==> config.mk <==
export PLATFORM = asap7
export DESIGN_NAME = stream_mux_rr_flat
export DESIGN_NICKNAME = d
export VERILOG_FILES = /design/src/rtl/stream_mux_rr_if.sv /design/src/rtl/stream_mux_rr.sv /design/src/flat_wrapper.sv
export SDC_FILE = /design/constraint.sdc
export NUM_CORES = 1
export LEC_CHECK = 0
export BUFFER_PORTS_ARGS = -buffer_cell BUFx2_ASAP7_75t_R
export CORE_UTILIZATION = 39
export CORNER = TC
export DETAILED_ROUTE_END_ITERATION = 16
export PLACE_DENSITY = 0.68
export SYNTH_ARGS = -nofsm -noshare
export SYNTH_HDL_FRONTEND = slang
export SYNTH_SLANG_ARGS = --single-unit
==> constraint.sdc <==
# times in ps, capacitances in fF
create_clock -name clk -period 440 [get_ports clk]
set_clock_uncertainty 15 [all_clocks]
set_input_delay 88 -clock clk [delete_from_list [all_inputs] [get_ports clk]]
set_output_delay 88 -clock clk [all_outputs]
set_load 2 [all_outputs]
==> src/rtl/stream_mux_rr_if.sv <==
// Handshake bundle for stream_mux_rr: N_CH producer streams in, one registered stream out.
// With STREAM_MUX_PKT_LOCK_EN defined, in_last/out_last carry end-of-packet flags.
interface stream_mux_rr_if #(
    parameter int N_CH  = 4,
    parameter int WIDTH = 8
) ();
    localparam int SEL_W = $clog2(N_CH);

    logic [N_CH*WIDTH-1:0] in_data;
    logic [N_CH-1:0]       in_valid;
    logic [N_CH-1:0]       in_ready;
    logic                  mode;
    logic [SEL_W-1:0]      sel;
    logic [WIDTH-1:0]      out_data;
    logic [SEL_W-1:0]      out_ch;
    logic                  out_valid;
    logic                  out_ready;
`ifdef STREAM_MUX_PKT_LOCK_EN
    logic [N_CH-1:0]       in_last;
    logic                  out_last;
`endif

    // master: producers + consumer side (drives the mux)
    modport master (
        output in_data, in_valid, mode, sel, out_ready,
`ifdef STREAM_MUX_PKT_LOCK_EN
        output in_last,
        input  out_last,
`endif
        input  in_ready, out_data, out_ch, out_valid
    );

    // slave: the mux itself
    modport slave (
        input  in_data, in_valid, mode, sel, out_ready,
`ifdef STREAM_MUX_PKT_LOCK_EN
        input  in_last,
        output out_last,
`endif
        output in_ready, out_data, out_ch, out_valid
    );
endinterface

==> src/rtl/stream_mux_rr.sv <==
// N-channel streaming mux with one-entry registered output; fixed-select or round-robin grant.
// Optional packet locking under STREAM_MUX_PKT_LOCK_EN.
module stream_mux_rr #(
    parameter int N_CH  = 4,
    parameter int WIDTH = 8
) (
    input logic            clk,
    input logic            reset,
    stream_mux_rr_if.slave bus
);
    localparam int SEL_W = $clog2(N_CH);

    logic [N_CH-1:0][WIDTH-1:0] ch_data;

    logic [WIDTH-1:0] out_data_q, out_data_d;
    logic [SEL_W-1:0] out_ch_q, out_ch_d;
    logic             out_valid_q, out_valid_d;
    logic [SEL_W-1:0] rr_ptr_q, rr_ptr_d;
`ifdef STREAM_MUX_PKT_LOCK_EN
    logic             out_last_q, out_last_d;
    logic             lock_q, lock_d;
    logic [SEL_W-1:0] lock_ch_q, lock_ch_d;
`endif

    logic             load_en;
    logic             grant_valid;
    logic [SEL_W-1:0] grant_ch;
    logic             xfer;
    logic             last_beat;
    logic [N_CH-1:0]  in_ready;

    for (genvar i = 0; i < N_CH; i++) begin : g_unpack
        assign ch_data[i] = bus.in_data[i*WIDTH +: WIDTH];
    end

    assign load_en = !out_valid_q || bus.out_ready;

    always_comb begin
        logic [SEL_W-1:0] idx;
        grant_valid = 1'b0;
        grant_ch    = '0;
        idx         = '0;
`ifdef STREAM_MUX_PKT_LOCK_EN
        if (lock_q) begin
            // mid-packet: only the owning channel may proceed, even if it is idle
            grant_ch    = lock_ch_q;
            grant_valid = bus.in_valid[lock_ch_q];
        end else
`endif
        if (!bus.mode) begin
            if (int'(bus.sel) < N_CH) begin
                grant_ch    = bus.sel;
                grant_valid = bus.in_valid[bus.sel];
            end
        end else begin
            for (int k = 1; k <= N_CH; k++) begin
                idx = SEL_W'((int'(rr_ptr_q) + k) % N_CH);
                if (!grant_valid && bus.in_valid[idx]) begin
                    grant_valid = 1'b1;
                    grant_ch    = idx;
                end
            end
        end
    end

    assign xfer = !reset && load_en && grant_valid;

`ifdef STREAM_MUX_PKT_LOCK_EN
    assign last_beat = bus.in_last[grant_ch];
`else
    assign last_beat = 1'b1;
`endif

    always_comb begin
        in_ready = '0;
        if (xfer) in_ready[grant_ch] = 1'b1;
    end
    assign bus.in_ready = in_ready;

    always_comb begin
        out_data_d  = out_data_q;
        out_ch_d    = out_ch_q;
        out_valid_d = out_valid_q;
        rr_ptr_d    = rr_ptr_q;
`ifdef STREAM_MUX_PKT_LOCK_EN
        out_last_d  = out_last_q;
        lock_d      = lock_q;
        lock_ch_d   = lock_ch_q;
`endif
        if (xfer) begin
            out_data_d  = ch_data[grant_ch];
            out_ch_d    = grant_ch;
            out_valid_d = 1'b1;
            // pointer only moves at packet boundaries so a locked packet keeps its turn
            if (bus.mode && last_beat) rr_ptr_d = grant_ch;
`ifdef STREAM_MUX_PKT_LOCK_EN
            out_last_d  = last_beat;
            lock_d      = !last_beat;
            lock_ch_d   = grant_ch;
`endif
        end else if (out_valid_q && bus.out_ready) begin
            out_valid_d = 1'b0;
        end
    end

    always_ff @(posedge clk) begin
        if (reset) begin
            out_data_q  <= '0;
            out_ch_q    <= '0;
            out_valid_q <= 1'b0;
            rr_ptr_q    <= SEL_W'(N_CH - 1);
`ifdef STREAM_MUX_PKT_LOCK_EN
            out_last_q  <= 1'b0;
            lock_q      <= 1'b0;
            lock_ch_q   <= '0;
`endif
        end else begin
            out_data_q  <= out_data_d;
            out_ch_q    <= out_ch_d;
            out_valid_q <= out_valid_d;
            rr_ptr_q    <= rr_ptr_d;
`ifdef STREAM_MUX_PKT_LOCK_EN
            out_last_q  <= out_last_d;
            lock_q      <= lock_d;
            lock_ch_q   <= lock_ch_d;
`endif
        end
    end

    assign bus.out_data  = out_data_q;
    assign bus.out_ch    = out_ch_q;
    assign bus.out_valid = out_valid_q;
`ifdef STREAM_MUX_PKT_LOCK_EN
    assign bus.out_last  = out_last_q;
`endif
endmodule

==> src/flat_wrapper.sv <==
// flat-port wrapper written by rule: the top's interface ports become plain ports
module stream_mux_rr_flat 
#(
    parameter int N_CH  = 4,
    parameter int WIDTH = 8
)
  (clk, reset, bus_in_data, bus_in_valid, bus_mode, bus_sel, bus_out_ready, bus_in_ready, bus_out_data, bus_out_ch, bus_out_valid);
  stream_mux_rr_if #(.N_CH(N_CH), .WIDTH(WIDTH)) bus_i ();
  input logic clk;
  input logic reset;
  input wire logic [$bits(bus_i.in_data)-1:0] bus_in_data;
  input wire logic [$bits(bus_i.in_valid)-1:0] bus_in_valid;
  input wire logic [$bits(bus_i.mode)-1:0] bus_mode;
  input wire logic [$bits(bus_i.sel)-1:0] bus_sel;
  input wire logic [$bits(bus_i.out_ready)-1:0] bus_out_ready;
  output wire logic [$bits(bus_i.in_ready)-1:0] bus_in_ready;
  output wire logic [$bits(bus_i.out_data)-1:0] bus_out_data;
  output wire logic [$bits(bus_i.out_ch)-1:0] bus_out_ch;
  output wire logic [$bits(bus_i.out_valid)-1:0] bus_out_valid;
  assign bus_i.in_data = bus_in_data;
  assign bus_i.in_valid = bus_in_valid;
  assign bus_i.mode = bus_mode;
  assign bus_i.sel = bus_sel;
  assign bus_i.out_ready = bus_out_ready;
  assign bus_in_ready = bus_i.in_ready;
  assign bus_out_data = bus_i.out_data;
  assign bus_out_ch = bus_i.out_ch;
  assign bus_out_valid = bus_i.out_valid;
  stream_mux_rr #(.N_CH(N_CH), .WIDTH(WIDTH)) u_core (.clk(clk), .reset(reset), .bus(bus_i));
endmodule
# --- Yosys cells after proc, flatten, opt, wreduce, memory -nomap -nowiden ---
# Cells that the tools add are included.
# Widths: inputs -> output; s select.
word_totals:
  reg_bits: 13
  latchBits: 0
  mem_bits_rw: 0
  rom_bits: 0
  inputBits: 42
  out_inout_bits: 15
  word_cells: 60
  mem_count: 0
classes:
  add_sub_neg: 4
  mul: 0
  div_mod_pow: 0
  n_lt_le_gt_ge: 7
  eq_ne: 0
  shifts: 0
  mux: 30
  bitwise_logic: 0
  n_reduce_logical: 15
op_table:
  columns: ["op", "count"]
  rows:
  - ["$lt 2x3->1 const B", 6]
  - ["$bmux 8 s2", 1]
  - ["$mux 1", 16]
  - ["$bmux 1 s2", 5]
  - ["$mux 2", 5]
  - ["$mux 8", 1]
  - ["$logic_and 1x1->1", 7]
  - ["$logic_not 1->1", 5]
  - ["$add 2x1->2 const B", 2]
  - ["$add 2x2->2 const B", 2]
  - ["$mux 4", 1]
  - ["$demux 1 s2", 1]
  - ["$ge 2x1->1 const B", 1]
  - ["$reduce_and 2->1", 1]
  - ["$reduce_bool 2->1", 1]
  - ["$logic_or 1x1->1", 1]

# --- Depth between registers and ports, before layout ---
# Gate-level depths: netlist of the first run.
depth:
  ltp_word: 22
  mapped_depth: 9
  depth_no_buf: 7

# --- Worst setup path after synthesis of the first run ---
# Ideal clock, no wire load.
synth_timing:
  path_kind: "input -> output"
  from: "in bus_in_valid[0]"
  to: "out bus_in_ready[2]"
  arrival_ps: 290.1
  required_ps: 337.0
  path_slack_ps: 46.9
  path_stages: 7
  path_buffers: 0
  path_cell_list: "OR3x1 OR4x1 OA21x2 NAND2x1 AO21x2 AND3x1 AND2x2"
synth_via:
  elab_chain_len: 21
synth_rtl:
  columns: ["item", "line_no", "rtl"]
  rows:
  - ["start, declared", "flat_wrapper.sv:12", "input wire logic [$bits(bus_i.in_valid)-1:0] bus_in_valid;"]
  - ["$bmux 1 s2", "stream_mux_rr.sv:58", "if (!grant_valid && bus.in_valid[idx]) begin"]
  - ["$mux 1 (not written as such)", "stream_mux_rr.sv:58", null]
  - ["$mux 1", "stream_mux_rr.sv:58", null]
  - ["$mux 1", "stream_mux_rr.sv:50", "if (!bus.mode) begin"]
  - ["$logic_not 1->1", "stream_mux_rr.sv:58", null]
  - ["$logic_and 1x1->1", "stream_mux_rr.sv:58", null]
  - ["$mux 1", "stream_mux_rr.sv:58", null]
  - ["$mux 1", "stream_mux_rr.sv:50", null]
  - ["(+5 left out)", null, null]
  - ["$logic_and 1x1->1", "stream_mux_rr.sv:58", null]
  - ["$mux 2", "stream_mux_rr.sv:58", null]
  - ["$mux 2", "stream_mux_rr.sv:50", null]
  - ["$lt 2x3->1 (not written as such) or $ge 2x1->1 (tied branches)", "stream_mux_rr.sv:76", "if (xfer) in_ready[grant_ch] = 1'b1;"]
  - ["$logic_and 1x1->1 (not written as such)", "stream_mux_rr.sv:76", null]
  - ["$mux 1 (not written as such)", "stream_mux_rr.sv:76", null]
  - ["$demux 1 s2", "stream_mux_rr.sv:76", null]
  - ["$mux 4 (*)", "stream_mux_rr.sv:76", null]
  - ["end, declared", "flat_wrapper.sv:16", "output wire logic [$bits(bus_i.in_ready)-1:0] bus_in_ready;"]
# Mark *: on every way between the ends. The rest lies on a longest branch, timed or not. The select of a mux whose other input is x is not followed.

# --- Worst setup path in the final report of the first run ---
layout_timing:
  from: "reg u_core.rr_ptr_q[1]"
  to: "out bus_in_ready[3]"
layout_via:
  elab_chain_len: 22
layout_rtl:
  columns: ["item", "line_no", "rtl"]
  rows:
  - ["start, declared", "stream_mux_rr.sv:18", "logic [SEL_W-1:0] rr_ptr_q, rr_ptr_d;"]
  - ["start signal, assigned", "stream_mux_rr.sv:111", "rr_ptr_q <= SEL_W'(N_CH - 1);"]
  - ["start signal, assigned", "stream_mux_rr.sv:121", "rr_ptr_q <= rr_ptr_d;"]
  - ["$add 2x1->2", "stream_mux_rr.sv:57", "idx = SEL_W'((int'(rr_ptr_q) + k) % N_CH);"]
  - ["$bmux 1 s2", "stream_mux_rr.sv:58", null]
  - ["$mux 1 (not written as such)", "stream_mux_rr.sv:58", null]
  - ["$mux 1", "stream_mux_rr.sv:58", null]
  - ["$mux 1", "stream_mux_rr.sv:50", null]
  - ["$logic_not 1->1", "stream_mux_rr.sv:58", null]
  - ["$logic_and 1x1->1", "stream_mux_rr.sv:58", null]
  - ["$mux 1", "stream_mux_rr.sv:58", null]
  - ["(+6 left out)", null, null]
  - ["$logic_and 1x1->1", "stream_mux_rr.sv:58", null]
  - ["$mux 2", "stream_mux_rr.sv:58", null]
  - ["$mux 2", "stream_mux_rr.sv:50", null]
  - ["$lt 2x3->1 (not written as such) or $ge 2x1->1 (tied branches)", "stream_mux_rr.sv:76", null]
  - ["$logic_and 1x1->1 (not written as such)", "stream_mux_rr.sv:76", null]
  - ["$mux 1 (not written as such)", "stream_mux_rr.sv:76", null]
  - ["$demux 1 s2", "stream_mux_rr.sv:76", null]
  - ["$mux 4 (*)", "stream_mux_rr.sv:76", null]
# Marked as above.

==> flow_metrics.env, run 1 <==
export IMPL_die_w_um=8.46
export IMPL_dp_cells=253
export IMPL_synth_compound_area_frac=0.339
export IMPL_io_pin_count=57
export IMPL_dr_pass1_iters=3
export IMPL_synth_warnings=1
export IMPL_drive_gt1_frac=0.535
export IMPL_critPathMaxFanout=6
export IMPL_worstHoldEndpoint="u_core.rr_ptr_q[0]"
export IMPL_worstSetupPathType="flop to output port"
export IMPL_clk_pin_slew_ps=27
export IMPL_place_gp_congestion=0.566
export IMPL_fin_crit_sh=0.987
export IMPL_critPathTopFamily="simple AND/OR/NAND/NOR gates"
export IMPL_cts_tree="done"
export IMPL_crit_buf_inv=2
export IMPL_synth_cells=149
export IMPL_seqPwrFrac=0.360
export IMPL_drcViolationCount=0
export IMPL_htree_levels=1
export IMPL_grt_start_max_net_pins=12
export IMPL_dp_hpwl_um=351
export IMPL_nNetsFinal=258
export IMPL_synth_simple_area_share=0.332
export IMPL_p_int_mw=0.0813
export IMPL_syn_nets=191
export IMPL_rows=23
export IMPL_synthDistinctLibCells=24
export IMPL_coreArea_um2=39.9
export IMPL_synth_seq_area_share=0.233
export IMPL_peakVddDrop_v=0.00148
export IMPL_fill_cells=232
export IMPL_worst_pin_slew_ps=67.2
export IMPL_cts_buffers=3
export IMPL_async_reset_ff_frac=0
export IMPL_hold_start="reset"
export IMPL_r2r_cells=9
export IMPL_fmax_mhz=2300
export IMPL_dpl_worst_slack_ps=13.2
export IMPL_syn_to_final_growth_pct=39.0
export IMPL_viasPerCell=6.45
export IMPL_track_usage=0.0760
export IMPL_die_y_um=8.46
export IMPL_grt_pass1_vias=1634
export IMPL_final_cell_area_um2=22.6
export IMPL_r2r_setup_slack_ps=99
export IMPL_dieArea_um2=71.5
export IMPL_slowest_delay_ps=74
export IMPL_root_buffer="BUFx2"
export IMPL_final_cell_count_no_fill=261
export IMPL_swShare=0.326
export IMPL_clock_sinks=13
export IMPL_netlist_area_um2=16.3
export IMPL_hold_buffers=0
export IMPL_slew_headroom=0.790
export IMPL_post_drt_wl_per_cell_um=1.66
export IMPL_synth_fa_ha_area_frac=0
export IMPL_hold_slack_ps=53.5
export IMPL_p_per_area_mw_per_mm2=5340
export IMPL_port_buffers=56
export IMPL_diodes=0
export IMPL_synth_main_ff_cell="DFFHQNx1"
export IMPL_worst_r2r_startpoint="u_core.rr_ptr_q[1]"
export IMPL_slowest_stage="DFFHQNx2"
export IMPL_ant_nets=0
export IMPL_required_ps=337
export IMPL_routed_wl_um=434
export IMPL_initial_core_util=0.407
export IMPL_status="completed"
export IMPL_final_max_slew_viol_count=0
export IMPL_endpoint_kind="output port"
export IMPL_arrival_ps=331
export IMPL_maxCapViolations=0
export IMPL_layout_min_cycle_time_ps=434
export IMPL_setup_viol=0
export IMPL_p_comb_frac=0.461
export IMPL_startpoint_type="flop"
export IMPL_synthXorXnorAreaFrac=0
export IMPL_min_path_type="input port to flop"
export IMPL_finalHoldViolCount=0
export IMPL_switchingPower_mw=0.0393
export IMPL_worst_slack_ps=5.68
export IMPL_hold_depth=2
export IMPL_fin_setup_tns_ps=0
export IMPL_vias=1683
export IMPL_synth_comb_area_leader="compound AO/OA/AOI/OAI gates"
export IMPL_avgSynthCellArea_um2=0.109
export IMPL_grt_overflow=0
export IMPL_placed_cell_area_um2=21.8
export IMPL_synth_seq_cells=13
export IMPL_drtIter0Drc=44
export IMPL_p_leak_nw=19.4
export IMPL_path_cells="OR3x1, OR4x1, BUFx3, OAI21x1, OR3x1, AND3x1, AND3x1, BUFx3"
export IMPL_clkLatencyLatePin_ps=43
export IMPL_grt_pass1_wl_um=689
export IMPL_clockBufferDepth=2
export IMPL_timing_rr_end="u_core.bus.out_data[1]"
export IMPL_clockPowerShare=0.179
-- synth_stat cells (4+ instances only) --
cell       n  area [µm²]
OR2x2      5       0.437
INVx1     22       0.962
AO32x1     8       0.933
OA21x2     4       0.408
AND2x2    17        1.49
AND3x1    21        1.84
AO221x2   10        1.60
OR3x1      8       0.700
DFFHQNx1  13        3.79
NAND2x1    5       0.437
OA211x2    4       0.467
AO21x1    14        1.22
-- worst max-delay path by stage --
stage / start / to / depth (start not counted)
after global routing: u_core.rr_ptr_q[1] / bus_in_ready[3] / 8
after global placement: bus_in_valid[2] / bus_in_ready[0] / 8
after CTS: u_core.rr_ptr_q[1] / bus_in_ready[3] / 8
after floorplan: bus_in_valid[0] / bus_in_ready[2] / 7
after detailed placement: bus_in_valid[0] / bus_in_ready[3] / 9
final: u_core.rr_ptr_q[1] / bus_in_ready[3] / 8
-- metrics by stage --
step / utilization / power (mW)
2_1_floorplan: - / 0.0819
3_3_place_gp: 0.546 / 0.0984
6_report: 0.566 / 0.121
4_1_cts: 0.558 / 0.120
3_5_place_dp: 0.546 / 0.0988
5_1_grt: 0.566 / 0.124
-- power by group through the flow --
stage | Clock, mW | Sequential (mW) | Combinational, mW
after global placement | 0 | 0.0450 | 0.0534
final | 0.0216 | 0.0435 | 0.0556
after detailed placement | 0 | 0.0450 | 0.0537
after global routing | 0.0225 | 0.0437 | 0.0580
after CTS | 0.0215 | 0.0435 | 0.0546
after floorplan | 0 | 0.0446 | 0.0374
-- worst reg2reg max path, delay by kind of cell (launching register included) --
family | cells | stage delay (ps)
DFF | 1 | 74
AOI/OAI and AO/OA | 3 | 54
and+or+nand+nor | 4 | 135
buffers and inverters | 2 | 51
-- layer usage --
layer	vias up	GRT usage	wire length, µm
M7	-	0	0
M4	31	0.0276	54
M2	857	0.165	159
M6	0	0	0
M3	118	0.147	194
M5	0	0.0321	26
M1	677	-	-
-- cell families (layout without fill, tap and decap cells) --
logic type,count (synthesis),count (layout)
flip-flops,13,13
buffers and inverters,28,94
AO/OA/AOI/OAI,47,47
AND/OR/NAND/NOR,61,61
-- cell type report --
| type | count | area [µm²] | area share |
|---|---|---|---|
| clock buffer | 4 | 0.292 | 0.0129 |
| multi-input combinational | 108 | 11.0 | 0.487 |
| sequential | 13 | 3.81 | 0.168 |
| inverter | 22 | 0.962 | 0.0426 |
| tap | 46 | 1.34 | 0.0594 |
| timing repair buffer | 68 | 5.19 | 0.230 |
-- layout by cell type, fill, tap and decap left out --
cell type,synthesis,layout
OA21x2,4,4
OR3x1,8,8
AO32x1,8,8
AO22x1,1,1
DFFHQNx2,0,1
AND3x1,21,21
OA211x2,4,4
AO21x1,14,14
AO221x1,1,1
AND2x2,17,17
NOR2x1,1,1
AOI22x1,1,1
NAND2x1,5,5
OAI21x1,2,2
INVx1,22,22
AO21x2,1,1
DFFHQNx1,13,12
BUFx2,3,58
OR2x2,5,5
AOI21x1,1,1
BUFx3,1,13
BUFx4f,0,1
OR4x1,3,3
AND3x4,0,1
AO221x2,10,10
-- sequential cells by signal, summed over array words and instances, names as in the netlist --
signal	cells
u_core.rr_ptr_q	2
u_core.bus.out_ch	2
u_core.bus.out_valid	1
u_core.bus.out_data	8
-- timing repair --
action                     4_1_cts  5_1_grt
setup endpoints to repair        4        4
pin swaps                        0        5
gates resized for setup          1        4
setup buffers                    2        2
(Power assumes the default switching activity.)
==> run 2: changes to the inputs <==
--- a/config.mk
+++ b/config.mk
@@ -10,5 +10,6 @@
 export CORNER = TC
 export DETAILED_ROUTE_END_ITERATION = 16
-export PLACE_DENSITY = 0.68
+export PLACE_DENSITY = 0.73
+export SETUP_SLACK_MARGIN = 20.0
 export SYNTH_ARGS = -nofsm -noshare
 export SYNTH_HDL_FRONTEND = slang
==> constraint.sdc (replaced) <==
# times in ps, capacitances in fF
create_clock -name clk -period 440 [get_ports clk]
set_clock_uncertainty 15 [all_clocks]
set_input_delay 44 -clock clk [delete_from_list [all_inputs] [get_ports clk]]
set_output_delay 44 -clock clk [all_outputs]
set_load 2 [all_outputs]
==> run 2 against run 1 <==
Total power fell by 3.6%. Die area is the same. Largest cell class unchanged. Cell count shrank 3.8%. Routed wire length fell by 5.5%. Register-to-register slack got worse by 7 ps. Combinational power shrank 6.3%. Clock power fell by 3%. Core utilization decreased by 2.4 points. Design area decreased by 4.2%. Non-clock buffer count is 10 lower. Global-route usage shrank 0.46 points.
==> flow_metrics.env, run 2 (synthesis results as in run 1) <==
export IMPL_status="completed"
export IMPL_fmax_mhz=2440
export IMPL_io_pin_count=57
export IMPL_grt_start_max_net_pins=13
export IMPL_vias=1636
export IMPL_final_cell_count_no_fill=251
export IMPL_dpl_worst_slack_ps=49.6
export IMPL_wl_m2_um=146
export IMPL_port_buffers=56
export IMPL_coreArea_um2=39.9
export IMPL_cp_common_cell="AND2x2"
export IMPL_diodes=0
export IMPL_fin_crit_sh=0.933
export IMPL_final_max_slew_viol_count=0
export IMPL_ant_nets=0
export IMPL_required_ps=381
export IMPL_dr_pass1_iters=2
export IMPL_drive_gt1_frac=0.527
export IMPL_worstSetupPathType="flop to output port"
export IMPL_grt_overflow=0
export IMPL_clk_pin_slew_ps=24
export IMPL_rsz0062_at_grt="no"
export IMPL_grt_pass1_wl_um=637
export IMPL_nNetsFinal=248
export IMPL_critPathMaxFanout=11
export IMPL_min_path_type="input port to flop"
export IMPL_fin_setup_tns_ps=0
export IMPL_drtIter0Drc=41
export IMPL_path_cells="BUFx3, AND2x2, AO21x1, AO221x2, OR3x2, NAND2x2, AND2x2, BUFx2"
export IMPL_finalHoldViolCount=0
export IMPL_initial_core_util=0.407
export IMPL_slowest_stage="DFFHQNx2"
export IMPL_placed_cell_area_um2=21.1
export IMPL_final_cell_mix="BUFx2, INVx1, AND3x1"
export IMPL_dieArea_um2=71.5
export IMPL_root_buffer="BUFx2"
export IMPL_arrival_ps=352
export IMPL_slew_headroom=0.773
export IMPL_rows=23
export IMPL_worst_slack_ps=29.4
export IMPL_route_m3_wl_um=182
export IMPL_critPathTopFamily="simple AND/OR/NAND/NOR gates"
export IMPL_crit_buf_inv=2
export IMPL_post_drt_wl_per_cell_um=1.63
export IMPL_dp_cells=245
export IMPL_routed_wl_um=410
export IMPL_slowest_delay_ps=70
export IMPL_hold_slack_ps=12.2
export IMPL_dr_wl_m4_um=57
export IMPL_clock_sinks=13
export IMPL_peakVddDrop_v=0.00139
export IMPL_endpoint_kind="output port"
export IMPL_dp_hpwl_um=335
export IMPL_grt_pass1_vias=1473
export IMPL_viasPerCell=6.52
export IMPL_cts_tree="done"
export IMPL_hold_buffers=0
export IMPL_cts_buffers=3
export IMPL_drcViolationCount=0
export IMPL_track_usage=0.0714
export IMPL_p_per_area_mw_per_mm2=5370
export IMPL_die_w_um=8.46
export IMPL_die_y_um=8.46
export IMPL_htree_levels=1
export IMPL_layout_min_cycle_time_ps=411
export IMPL_setup_viol=0
export IMPL_power_mw=0.116
export IMPL_maxCapViolations=0
export IMPL_startpoint_type="flop"
export IMPL_clkLatencyLatePin_ps=42
export IMPL_fin_util=0.543
export IMPL_clockBufferDepth=2
export IMPL_final_common_cell="BUFx2"
export IMPL_worst_pin_slew_ps=72.7
export IMPL_largest_reg_flops=8
export IMPL_syn_to_final_growth_pct=33.2
export IMPL_place_gp_congestion=0.506
export IMPL_final_cell_area_um2=21.7
export IMPL_p_leak_nw=17.9
export IMPL_fill_cells=240
run 2: area by class of cell:
type,instances,area (µm²),area share
Clock buffer,4,0.292,0.0135
Sequential cell,13,3.81,0.176
Tap cell,46,1.34,0.0620
Multi-Input combinational cell,108,11.0,0.508
Inverter,22,0.962,0.0444
Timing Repair Buffer,58,4.26,0.197
run 2: final timing paths:
path              depth (start not counted)  slack, ps                 start                endpoint
setup reg to reg                          8         92    u_core.rr_ptr_q[1]  u_core.bus.out_data[3]
hold reg to reg                           2         63  u_core.bus.out_ch[1]    u_core.bus.out_ch[1]
setup / recovery                          8         29    u_core.rr_ptr_q[1]         bus_in_ready[0]
hold / removal                            2         12                 reset      u_core.rr_ptr_q[0]
run 2: metal layers:
metal  GRT usage  part of all wire  vias to the layer above
M7             0                 0                        -
M6             0                 0                        0
M5        0.0296             0.056                        0
M4        0.0342              0.14                       33
M3         0.136              0.44                      128
M2         0.150              0.36                      818
M1             -                 -                      657
run 2: what timing repair did:
action / in CTS / in global routing
endpoints found under the setup margin: 3 / 1
pin swaps: 0 / 0
setup buffers: 2 / 0
gates resized for setup: 3 / 1
run 2: power by group:
group	leakage (nW)	switching, mW	internal, mW	total (mW)
logic	14.6	0.0244	0.0276	0.0521
clock network	0.273	0.0116	0.00923	0.0209
registers	2.97	0.00167	0.0417	0.0434
total	17.9	0.0377	0.0786	0.116
==> run 3: changes to the inputs <==
- MAX_ROUTING_LAYER: not set -> M5
- SKIP_LAST_GASP: not set -> 1
==> run 3 against run 2 <==
Sequential share of layout area is 0.14 points lower. Total power is 0.70% higher. Hold slack worse by 0.68 ps.
==> flow_metrics.env, run 3 (synthesis results as in run 1) <==
export IMPL_setup_viol=0
export IMPL_clk_pin_slew_ps=25
export IMPL_fmax_mhz=2430
export IMPL_clockPowerShare=0.176
export IMPL_track_usage=0.0912
export IMPL_diodes=0
export IMPL_min_path_type="input port to flop"
export IMPL_dp_hpwl_um=341
export IMPL_cts_tree="done"
export IMPL_drive_gt1_frac=0.531
export IMPL_worst_pin_slew_ps=75.9
export IMPL_fin_crit_sh=0.935
export IMPL_dr_wl_m4_um=48
export IMPL_startpoint_type="flop"
export IMPL_syn_to_final_growth_pct=34.3
export IMPL_final_cell_count_no_fill=253
export IMPL_worstSetupPathType="flop to output port"
export IMPL_drcViolationCount=0
export IMPL_port_buffers=56
export IMPL_nNetsFinal=250
export IMPL_final_cell_mix="BUFx2, INVx1, AND3x1"
export IMPL_htree_levels=1
export IMPL_clock_sinks=13
export IMPL_io_pin_count=57
export IMPL_endpoint_kind="output port"
export IMPL_p_per_area_mw_per_mm2=5370
export IMPL_place_gp_congestion=0.547
export IMPL_ant_nets=0
export IMPL_p_leak_nw=18.1
export IMPL_regArea_um2=3.81
export IMPL_cts_buffers=3
export IMPL_die_y_um=8.46
export IMPL_vias=1643
export IMPL_grt_start_max_net_pins=13
export IMPL_critPathTopFamily="simple AND/OR/NAND/NOR gates"
export IMPL_crit_buf_inv=1
export IMPL_slowest_delay_ps=74
export IMPL_grt_overflow=0
export IMPL_path_cells="OR3x1, OR4x1, OA21x2, NAND2x1, AO21x2, AND3x2, AND2x2, BUFx2"
export IMPL_grt_pass1_vias=1503
export IMPL_rows=23
export IMPL_grt_pass1_wl_um=636
export IMPL_routed_wl_um=418
export IMPL_rsz0062_at_grt="no"
export IMPL_root_buffer="BUFx2"
export IMPL_arrival_ps=352
export IMPL_fin_setup_tns_ps=0
export IMPL_fill_cells=245
export IMPL_layout_min_cycle_time_ps=411
export IMPL_seqPwrFrac=0.372
export IMPL_slew_headroom=0.763
export IMPL_switchingPower_mw=0.0378
export IMPL_post_drt_wl_per_cell_um=1.65
export IMPL_dieArea_um2=71.5
export IMPL_dr_pass1_iters=4
export IMPL_finalHoldViolCount=0
export IMPL_critPathMaxFanout=7
export IMPL_viasPerCell=6.49
export IMPL_dp_cells=245
export IMPL_maxCapViolations=0
export IMPL_required_ps=381
export IMPL_drtIter0Drc=30
export IMPL_clockBufferDepth=2
export IMPL_initial_core_util=0.407
export IMPL_status="completed"
export IMPL_hold_slack_ps=11.5
export IMPL_peakVddDrop_v=0.00142
export IMPL_multiInputGateArea_um2=11.0
export IMPL_largest_reg_flops=8
export IMPL_final_max_slew_viol_count=0
export IMPL_clkLatencyLatePin_ps=42
export IMPL_p_comb_frac=0.452
export IMPL_p_int_mw=0.0793
export IMPL_slowest_stage="DFFHQNx2"
export IMPL_route_m3_wl_um=181
export IMPL_hold_buffers=0
export IMPL_final_common_cell="BUFx2"
export IMPL_wl_m2_um=159
export IMPL_swShare=0.323
export IMPL_die_w_um=8.46
export IMPL_coreArea_um2=39.9
-- run 3: changes by cell type in the layout (fill, tap and decap cells not counted), sizes merged --
cell | before | now
BUF | 62 | 64
-- run 3: path summary, 6_finish.rpt --
| check | from | end | slack, ps | depth (start not counted) |
|---|---|---|---|---|
| worst max-delay path | u_core.rr_ptr_q[1] | bus_in_ready[2] | 29 | 8 |
| worst min-delay path | reset | u_core.rr_ptr_q[0] | 12 | 2 |
| worst max register to register | u_core.rr_ptr_q[1] | u_core.bus.out_data[2] | 100 | 7 |
| worst min register to register | u_core.bus.out_ch[1] | u_core.bus.out_ch[1] | 62 | 2 |
-- run 3: power by group through the flow --
| stage | Sequential, mW | Combinational, mW | Clock [mW] |
|---|---|---|---|
| 6_report | 0.0435 | 0.0530 | 0.0206 |
| 5_1_grt | 0.0437 | 0.0551 | 0.0220 |
| 4_1_cts | 0.0436 | 0.0518 | 0.0208 |
| 3_5_place_dp | 0.0450 | 0.0509 | 0 |
| 3_3_place_gp | 0.0450 | 0.0509 | 0 |
| 2_1_floorplan | 0.0446 | 0.0374 | 0 |
-- run 3: repair_timing --
item	4_1_cts	5_1_grt
resized for setup	3	1
setup buffers	1	3
setup endpoints to repair	3	1
-- run 3: worst reg2reg max path, stage delays in order, from the launching register on --
cell and delay [ps]:
DFFHQNx2 71, INVx1 30, AO21x1 30, AO221x2 34
OR3x2 53, NAND2x2 36, AND2x2 31, AO221x2 29
-- run 3: metrics by stage --
step                worst slack (ps)  total power [mW]   util  instance area, µm²
floorplan                        106            0.0819      -                16.3
global placement                53.4            0.0958  0.528                21.1
detailed placement              49.5            0.0959  0.528                21.1
CTS                             21.4             0.116  0.540                21.5
global route                    21.4             0.121  0.547                21.8
finish                          28.8             0.117  0.547                21.8
-- run 3: area by class of cell --
type	instances	area share
sequential	13	0.174
multi-input combinational	108	0.504
clock buffer	4	0.0134
timing repair buffer	60	0.203
tap	46	0.0615
inverter	22	0.0441
-- run 3: layer usage --
| layer | vias to the layer above | share of wire | track usage |
|---|---|---|---|
| M1 | 661 | - | - |
| M2 | 829 | 0.38 | 0.149 |
| M3 | 122 | 0.43 | 0.132 |
| M4 | 31 | 0.11 | 0.0294 |
| M5 | 0 | 0.069 | 0.0321 |
| M6 | 0 | 0 | - |
| M7 | - | 0 | - |
